`src/rtl/ddr_burst_writer.sv`:
```
// Drains the packer's 96-bit show-ahead frame FIFO into fixed-length Avalon-MM write bursts.
// Optional framing check on the last-beat flag is built when BURST_CHECK_EN is defined.
module ddr_burst_writer #(
  parameter int BURST_LEN = 32,
  parameter int ADDR_W    = 29,
  parameter int DATA_W    = 64,
  parameter int USEDW_W   = 9
) (
  input  logic               clk_100,
  input  logic               reset,
  input  logic [95:0]        fifo_q,
  input  logic               fifo_empty,
  input  logic [USEDW_W-1:0] fifo_usedw,
  output logic               fifo_rdreq,
  output logic [ADDR_W-1:0]  avm_address,
  output logic [5:0]         avm_burstcount,
  output logic               avm_write,
  output logic [DATA_W-1:0]  avm_writedata,
  output logic [7:0]         avm_byteenable,
  input  logic               avm_waitrequest,
  output logic               busy,
  output logic               line_done,
  output logic [15:0]        burst_cnt,
  output logic               burst_err
);

  localparam int BW = (BURST_LEN > 1) ? $clog2(BURST_LEN) : 1;
  localparam logic [USEDW_W-1:0] THRESH    = USEDW_W'(BURST_LEN);
  localparam logic [BW-1:0]      LAST_BEAT = BW'(BURST_LEN - 1);

  typedef enum logic [1:0] {
    IDLE  = 2'd0,
    LOAD  = 2'd1,
    BURST = 2'd2
  } state_t;

  state_t        state_p0;
  state_t        state_nxt;
  logic [BW-1:0] beat_cnt_p0;
  logic          beat_acc;
  logic          last_acc;
  logic          unused_bits;

  assign avm_write      = (state_p0 == BURST);
  assign fifo_rdreq     = avm_write & ~avm_waitrequest;
  assign beat_acc       = fifo_rdreq;
  assign last_acc       = beat_acc && (beat_cnt_p0 == LAST_BEAT);
  assign busy           = (state_p0 != IDLE);
  assign avm_burstcount = avm_write ? 6'(BURST_LEN) : 6'd0;
  assign avm_writedata  = fifo_q[DATA_W-1:0];
  assign avm_byteenable = 8'hFF;

  // Next-state logic; BURST is only entered with a full burst buffered,
  // so the FIFO can never run dry mid-burst.
  always_comb begin
    state_nxt = state_p0;
    case (state_p0)
      IDLE:    if (fifo_usedw >= THRESH) state_nxt = LOAD;
      LOAD:    state_nxt = BURST;
      BURST:   if (last_acc) state_nxt = IDLE;
      default: state_nxt = IDLE;
    endcase
  end

  // Stage p0: state, beat counter, burst start address and status
  always_ff @(posedge clk_100) begin
    if (reset) begin
      state_p0    <= IDLE;
      beat_cnt_p0 <= '0;
      avm_address <= '0;
      line_done   <= 1'b0;
      burst_cnt   <= 16'd0;
    end else begin
      state_p0  <= state_nxt;
      line_done <= last_acc & fifo_q[94];
      if (state_p0 == LOAD) begin
        avm_address <= ADDR_W'(fifo_q[92:64]);
        beat_cnt_p0 <= '0;
      end else if (last_acc) begin
        beat_cnt_p0 <= '0;
      end else if (beat_acc) begin
        beat_cnt_p0 <= beat_cnt_p0 + BW'(1);
      end
      if (last_acc) burst_cnt <= burst_cnt + 16'd1;
    end
  end

`ifdef BURST_CHECK_EN
  logic frame_bad;

  // Last-beat flag must appear on the final beat and nowhere else.
  assign frame_bad = beat_acc && ((beat_cnt_p0 == LAST_BEAT) ? ~fifo_q[95] : fifo_q[95]);

  always_ff @(posedge clk_100) begin
    if (reset) begin
      burst_err <= 1'b0;
    end else if (frame_bad) begin
      burst_err <= 1'b1;
    end
  end

  assign unused_bits = ^{fifo_empty, fifo_q[93]};
`else
  assign burst_err   = 1'b0;
  assign unused_bits = ^{fifo_empty, fifo_q[95], fifo_q[93]};
`endif

endmodule

```
`config.mk`:
```
export PLATFORM = ihp-sg13g2
export DESIGN_NAME = ddr_burst_writer
export DESIGN_NICKNAME = d
export VERILOG_FILES = /design/src/rtl/ddr_burst_writer.sv
export SDC_FILE = /design/constraint.sdc
export NUM_CORES = 1
export LEC_CHECK = 0
export BUFFER_PORTS_ARGS = -buffer_cell sg13g2_buf_1
export CAP_MARGIN = 25
export CORE_ASPECT_RATIO = 0.8
export CORE_UTILIZATION = 43
export DETAILED_ROUTE_END_ITERATION = 16
export PLACE_DENSITY = 0.85
export SKIP_LAST_GASP = 1
export SYNTH_ARGS = -nofsm -noshare
export SYNTH_HDL_FRONTEND = slang
export SYNTH_SLANG_ARGS = --single-unit
export TNS_END_PERCENT = 30
```
`constraint.sdc`:
```
create_clock -name clk_100 -period 1.2 [get_ports clk_100]
set_input_delay 0.24 -clock clk_100 [delete_from_list [all_inputs] [get_ports clk_100]]
set_output_delay 0.24 -clock clk_100 [all_outputs]
set_load 0.1 [all_outputs]
```
=== Yosys cells after proc, flatten, opt, wreduce, memory -nomap -nowiden ===
Cells that the tools add are included.

* Magnitude comparators: 1
* Equality and inequality tests: 5
* Mux-type cells: 4
* Bitwise logic cells: 3
* $add $sub $neg: 2
* Reduce and logical (&&, ||, !) cells: 5

{| class="wikitable"
|+ Operators by type and width
! operator !! number
|-
| 16-bit by 1-bit adder with 16-bit output (second input constant) || 1
|-
| 9-bit by 6-bit greater-or-equal comparator with 1-bit output (second input constant) || 1
|-
| 6-bit 2-to-1 mux || 1
|-
| 2-bit one-hot mux with 3 select lines || 1
|-
| 5-bit by 1-bit adder with 5-bit output (second input constant) || 1
|-
| 5-bit equality test (second input constant) || 1
|-
| 2-bit 2-to-1 mux || 2
|-
| 3-bit OR reduction || 1
|-
| 1-bit AND || 2
|-
| 2-bit by 1-bit equality test with 1-bit output (second input constant) || 1
|-
| 2-bit equality test (second input constant) || 1
|-
| 2-bit logical NOT || 1
|-
| 2-bit by 1-bit inequality test with 1-bit output (second input constant) || 1
|-
| 2-bit inequality test (second input constant) || 1
|-
| 2-bit AND reduction || 1
|-
| 2-bit nonzero test || 1
|-
| 1-bit logical AND || 1
|-
| 1-bit NOT || 1
|}

* Flip-flop bits (word level): 53

=== Depth between registers and ports, before layout ===
Gate-level depths: netlist (run 1).

* Word-level depth: 5
* Depth in mapped cells: 7

=== Worst setup path after synthesis (run 1) ===
Ideal clock, no wire load.

* Path kind: register to register
* Start point: register state_p0[0]
* End point: register beat_cnt_p0[0]
* Data required time: 1.074 ns
* Stages on the path, launching flop included: 5
* Setup time: 0.126 ns
* Data arrival time: 1.240 ns
* Setup slack: -0.165 ns
* Path buffers: 0
* Clock period less this slack: 1.365 ns
* Path through: dfrbpq_1 > nand2b_2 > nor2_1 > xnor2_1 > nor3_1

* Word-level cells in the longest chain between the ends: 4
* Elaborated cells on any way between the ends: 5

{| class="wikitable"
|+ RTL lines
! element !! line !! text
|-
| start: declaration || 37 || <nowiki>state_t state_p0;</nowiki>
|-
| start signal: assignment || 74 || <nowiki>state_p0 <= state_nxt;</nowiki>
|-
| 2-bit equality test * || 44 || <nowiki>assign avm_write = (state_p0 == BURST);</nowiki>
|-
| 1-bit AND * || 45 || <nowiki>assign fifo_rdreq = avm_write & ~avm_waitrequest;</nowiki>
|-
| named net fifo_rdreq || 14 || <nowiki>output logic fifo_rdreq,</nowiki>
|-
| 1-bit logical AND || 47 || <nowiki>assign last_acc = beat_acc && (beat_cnt_p0 == LAST_BEAT);</nowiki>
|-
| 3-bit OR reduction (no source line) || - ||
|-
| end signal: assignment || 82 || <nowiki>beat_cnt_p0 <= beat_cnt_p0 + BW'(1);</nowiki>
|-
| end: declaration || 39 || <nowiki>logic [BW-1:0] beat_cnt_p0;</nowiki>
|}

Mark *: on every way through the listed nets, which the timed path passes. The rest lies on a longest branch.
A chain may end at the register's enable or synchronous reset.

=== Worst setup path after layout (run 1) ===
* Start point: register state_p0[0]
* End point: output port fifo_rdreq

* Word-level cells in the longest chain between the ends: 2

{| class="wikitable"
|+ RTL lines
! element !! line
|-
| 2-bit equality test || 44
|-
| 1-bit AND || 45
|-
| end: declaration || 14
|}

No other way between the ends.

==> results.md, run 1 <==
- Status: complete, no violations
- Final #Nets: 552
- Sequential-to-total area share from yosys stat: 50.85%
- Initial cell density of the core: 44.49%
- Wire length on Metal2: 5790 um
- Die area: 20,770 um2
- Leak pwr: between 300 and 400 nW
- Slew @ Worst Pin: approximately 430 ps
- Worst skew pair latency: 240 ps
- Area growth syn-to-layout: 18.51%
- Netlist Area Pre-Place: 5106 um2
- RD Place Congestion: 0.5133
- CP Data Required Time: 960 ps
- Worst setup EP type: output port
- Metal4 wire len: 168 um
- Mean routed wirelength per cell: between 20 and 25 um
- Initial drt markers: 98
- CORE AREA: 11,480 um2
- Maximum clock rate: 862.5 MHz
- Max-fanout violation count: 0
- CTS Buf Count: 9
- Grt ovf: 0
- Final setup violation count: 0
- Area leader, netlist: dfrbpq_1
- Crit Path Max Fanout: 4
- Initial antenna violation count: 0
- Slew Viols, Final: 0
- RSZ-0062 raised after global routing: true
- Fin cells: about 450
- Synth warn: 1
- IO Count: 237
- Syn_area_per_cell: between 10 and 15 um2
- Setup CP Type: flop to output port
- Clock Path Buffers: 2
- Tmin final: approximately 1200 ps
- Metal3 WL post-DR: 4233 um
- Clk slew on worst S/H paths: 50 ps
- Synth unique cells: 32
- Most instantiated cells after synthesis: buf_1 (93), nand2_1 (62), dfrbpq_1 (53)
- Chip height: 132.5 um
- Final-report hold violation count: 0
- Drt pass-1 iters: 4
- Maxcap violations: 0
- Setup_tns: 0 ps
- Buffers on Ports: 86
- Post-Route WL: 10,190 um
- Crit path DAT: 920 ps
- Yosys reg bits: 53
- Largest net degree at the start of global routing: 9
- Detail Route Antenna Nets: 0
- First-pass GRT wire length: approximately 16,000 um
- Tightest Hold Check Type: primary input to flop
- Max IR drop VDD: 11.10 mV
- Skew final: a little under 7 ps
- Area of the multi-input gates: 1731 um2
- Worst slack, placed: 46.97 ps
- Setup ws final: a little over 40 ps
- ANT cells: 0
- DR DRC count: 0
- CTS tree: done
- Tot GR Track Use: 6.599%
- Share of layout cells above drive strength 1: 13.39%
- Clk sinks: 53
- Die width: 156.8 um
- Num tapcells: 0
- H-tree depth: 3
- Vias in the first global route: 2,422
- FF+latch area: 2616 um2
- Yosys top cell area share: about half
- Fin crit share: 96.62%
- DR vias/cell: 5.163
- Count leader, synth: buf_1
- Mapped Cells: 344
- Vias: 2,313
- Worst slew margin relative to its limit: 82.73%
- Post-synth top flop: dfrbpq_1
- PD cells: 649.7 nW/um2
- Fillcell total: 666
- CP startpoint kind: flop
- Synth area leaders: dfrbpq_1 (51%), buf_1 (13%), nand2_1 (8.8%)
- Dpl cells: 430
- Root buf cell: buf_4
- Row count: 25
- DP Wirelength: about 8200 um
[registers in the layout, summed over array words and instances, names as in the netlist]
register     count
state_p0         2
line_done        1
burst_cnt       16
avm_address     29
beat_cnt_p0      5
[stage by stage]
stage | instance area (um2) | hold slack [ps] | util, % | total power [mW]
final | 6051 | 162.0 | 52.73 | 3.931
after floorplan | 5601 | 311.8 | - | 3.504
after global placement | 5851 | 279.6 | 50.99 | 3.228
after CTS | 6027 | 148.6 | 52.52 | 3.963
after detailed placement | 5851 | 285.6 | 50.99 | 3.244
after global routing | 6051 | 145.2 | 52.73 | 4.072
[repair_timing]
item                                   in CTS  in global routing
gates resized for setup                     0                  2
hold buffers                                0                  0
setup endpoints to repair                   0                  9
endpoints found under the hold margin       0                  0
setup buffers                               0                  2
[layer usage]
metal	track usage (%)	part of all wire (%)	vias up
Metal4	0.3255	1.6	0
Metal3	9.757	42	44
Metal1	-	-	1231
Metal5	0	0	-
Metal2	17.12	57	1038
[kinds of logic after synthesis]
group           share of synthesized area, %
simple gates                           21.39
compound gates                         9.240
buf+inv                                15.17
mux                                    1.066
other cells                           0.2843
flops                                  50.85
xor+xnor                               1.990
[critical path: stages, from the launching register on]
cell and delay, ps:
dfrbpq_1 200, nand2b_2 140, buf_1 100, nor2_2 70
buf_4 180
[final cells by class]
class | count | area share, %
inverters | 6 | 0.6297
flip-flops and latches | 53 | 43.24
multi-input cells | 186 | 28.61
repair buffers | 120 | 16.58
tie cells | 67 | 8.036
clock inverters | 3 | 0.2699
clock buffers | 13 | 2.639
[where the power goes]
part           switching [mW]  internal (mW)  total [mW]
registers              0.0273           2.49        2.52
logic                   0.560          0.135       0.695
clock network           0.399          0.322       0.721
[final timing paths]
kind	start	end	slack [ps]	cells after the start
hold reg to reg	avm_address[7]	avm_address[7]	300	2
setup / recovery	state_p0[0]	fifo_rdreq	40	4
setup reg to reg	state_p0[0]	burst_cnt[7]	50	8
hold / removal	fifo_q[82]	avm_address[18]	160	3
[cells in the final DEF, fill, tap and decap left out, types with 7 or more instances in the layout]
master    netlist  final
dfrbpq_1       53     42
buf_2           1     26
or3_1           7      7
nand3_1         8      8
inv_1           5      8
buf_4           2     14
buf_1          93     90
dfrbpq_2        0     11
nand2_1        62     62
nor3_1          9      8
o21ai_1        12     12
tiehi           1     61
a21oi_1        40     40
Note: power is estimated with default switching activity, not from simulation.
==> run 2, diff against run 1 <==
Settings changed: PLACE_DENSITY 0.85 to 0.83, RECOVER_POWER set to 100.
==> run 2 against run 1 <==
  * Total power barely moved
  * Clock skew rose by 2.9 ps
  * Non-clock buffer count rose by 5
  * Count of clock-buffer cells in the layout did not move
  * Critical path depth did not move
==> results.md, run 2 (synthesis gave the netlist of run 1 again) <==
- Status: complete, no violations
- Worst slew margin relative to its limit: 82.85%
- Crit path to: fifo_rdreq
- Share of layout cells above drive strength 1: 14.13%
- Clk sinks: 53
- Leading cell type in the layout, fill and taps excluded: buf_1
- CTS Buf Count: 9
- Buffers on Ports: 86
- Most frequent cells in the layout: buf_1 (93), nand2_1 (62), tiehi (61)
- Critical-path cell list: nand2b_2, buf_1, nor2_2, buf_8
- Initial drt markers: 124
- Clk network pwr share: between 10% and 20%
- RD Place Congestion: 0.5183
- Finished layout cell area: 6073 um2
- IO Count: approximately 240
- Reg2reg setup slack: ~77 ps
- Fin crit share: around 94%
- Comb power frac: 17.7%
- CP Data Required Time: around 960 ps
- Clk slew on worst S/H paths: 60 ps
- CORE AREA: 11,480 um2
- Drt pass-1 iters: 4
- Largest register FFs: 29
- Total power: 3.931 mW
- Worst setup startpoint: state_p0[0]
- Reg2reg start: beat_cnt_p0[0]
- Max-fanout violation count: 0
- NetSw: 0.9836 mW
- PD cells: 647.3 nW/um2
- Dpl cells: 429
- First-pass GRT wire length: 15,430 um
- CP max-delay cell: dfrbpq_2
- Crit path DAT: 880 ps
- Vias in the first global route: roughly 2,400
- DR vias/cell: ~5
- CP startpoint kind: flop
- CTS tree: done
- FF-to-FF path depth: 6
- Tightest Hold Check Type: primary input to flop
- Row count: 25
- Pint: 2.947 mW
- Maximum clock rate: a little under 900 MHz
- Leak pwr: 358.2 nW
- Clock Path Buffers: 2
- Worst skew pair latency: between 200 and 250 ps
- RSZ-0062 raised after global routing: true
- Die width: 156.8 um
- Crit Path Max Fanout: 4
- Root buf cell: buf_4
- Flop pwr share: 64.0%
- Detail Route Antenna Nets: 0
- Final setup violation count: 0
- Initial cell density of the core: 44.49%
- Biggest regs: avm_address x29, burst_cnt x16, beat_cnt_p0 x5
- Maxcap violations: 0
- Area growth syn-to-layout: 18.94%
- RR Endpoint: burst_cnt[15]
- Num tapcells: 0
- Skew final: 9.692 ps
- Slew Viols, Final: 0
- Worst setup EP type: output port
- Crit-path max cell delay: 200 ps
- Post-DP Area: between 5000 and 6000 um2
- Tot GR Track Use: under 10%
- Vias: between 2,000 and 2,500
- Tmin final: 1123 ps
- Sw Share: between 20% and 30%
- Largest Register: avm_address
- DP Wirelength: 8232 um
- Grt ovf: 0
- Setup CP Type: flop to output port
- Largest net degree at the start of global routing: 9
- Post-Route WL: 10,250 um
- H-tree depth: 3
- Fin cells: 453
- Final #Nets: about 560
- Slew @ Worst Pin: 430.1 ps
- Mean routed wirelength per cell: 22.62 um
- ANT cells: 0
- DR DRC count: 0
- Die area: 20,770 um2
- Initial antenna violation count: 0
- Max IR drop VDD: roughly 6.3 mV
- Final-report hold violation count: 0
- Chip height: between 100 and 150 um
==> run 2: worst max-delay path, delay by kind of cell, from the launching register on <==
kind          cells  cell delay (ps)
flops             1              200
buf+inv           2              220
simple gates      2              220
==> run 2: stage by stage <==
stage | utilization [%] | hold slack, ps | setup TNS (ps) | setup slack (ps)
final | 52.92 | 163.0 | 0 | 76.87
after global routing | 52.92 | 134.2 | -26.70 | -12.19
after CTS | 52.21 | 150.4 | 0 | 34.98
after detailed placement | 50.67 | 289.4 | 0 | 31.01
after global placement | 50.67 | 281.1 | 0 | 64.02
after floorplan | - | 311.8 | 0 | 9.007
==> run 2: repair_timing <==
action                     CTS  global route
setup buffers                0             8
resized for setup            0             6
setup endpoints to repair    0            15
hold buffers                 0             0
==> run 2: worst min-delay path by stage <==
stage                     cells after the start           start  slack [ps]              end
after floorplan                               2  beat_cnt_p0[2]         310   beat_cnt_p0[2]
after global placement                        2  avm_address[0]         280   avm_address[0]
after detailed placement                      2  avm_address[5]         290   avm_address[5]
after CTS                                     3      fifo_q[82]         150  avm_address[18]
after global routing                          3      fifo_q[82]         130  avm_address[18]
final                                         3      fifo_q[79]         160  avm_address[15]
==> run 2: final cells by class <==
type | instances | area [um2]
inverter | 6 | 38.10
fill | 681 | 5403
clock inverter | 3 | 16.33
timing repair buffer | 125 | 1022
multi-input combinational | 186 | 1733
sequential | 53 | 2618
clock buffer | 13 | 159.7
tie | 67 | 486.3
==> run 2: metal layers <==
layer | routed length (um) | track usage (%) | part of all wire [%] | up-vias
Metal2 | 5749 | 16.86 | 56 | 1031
Metal4 | 265 | 0.3471 | 2.6 | 2
Metal5 | 4 | 0 | 0.039 | -
Metal3 | 4230 | 9.791 | 41 | 59
Metal1 | - | - | - | 1241
==> run 2: power groups by stage <==
stage               sequential (mW)  clock, mW  combinational, mW
floorplan                      2.80          0              0.708
global placement               2.55          0              0.679
detailed placement             2.55          0              0.687
CTS                            2.51      0.751              0.688
global route                   2.52      0.824              0.742
finish                         2.52      0.720              0.696
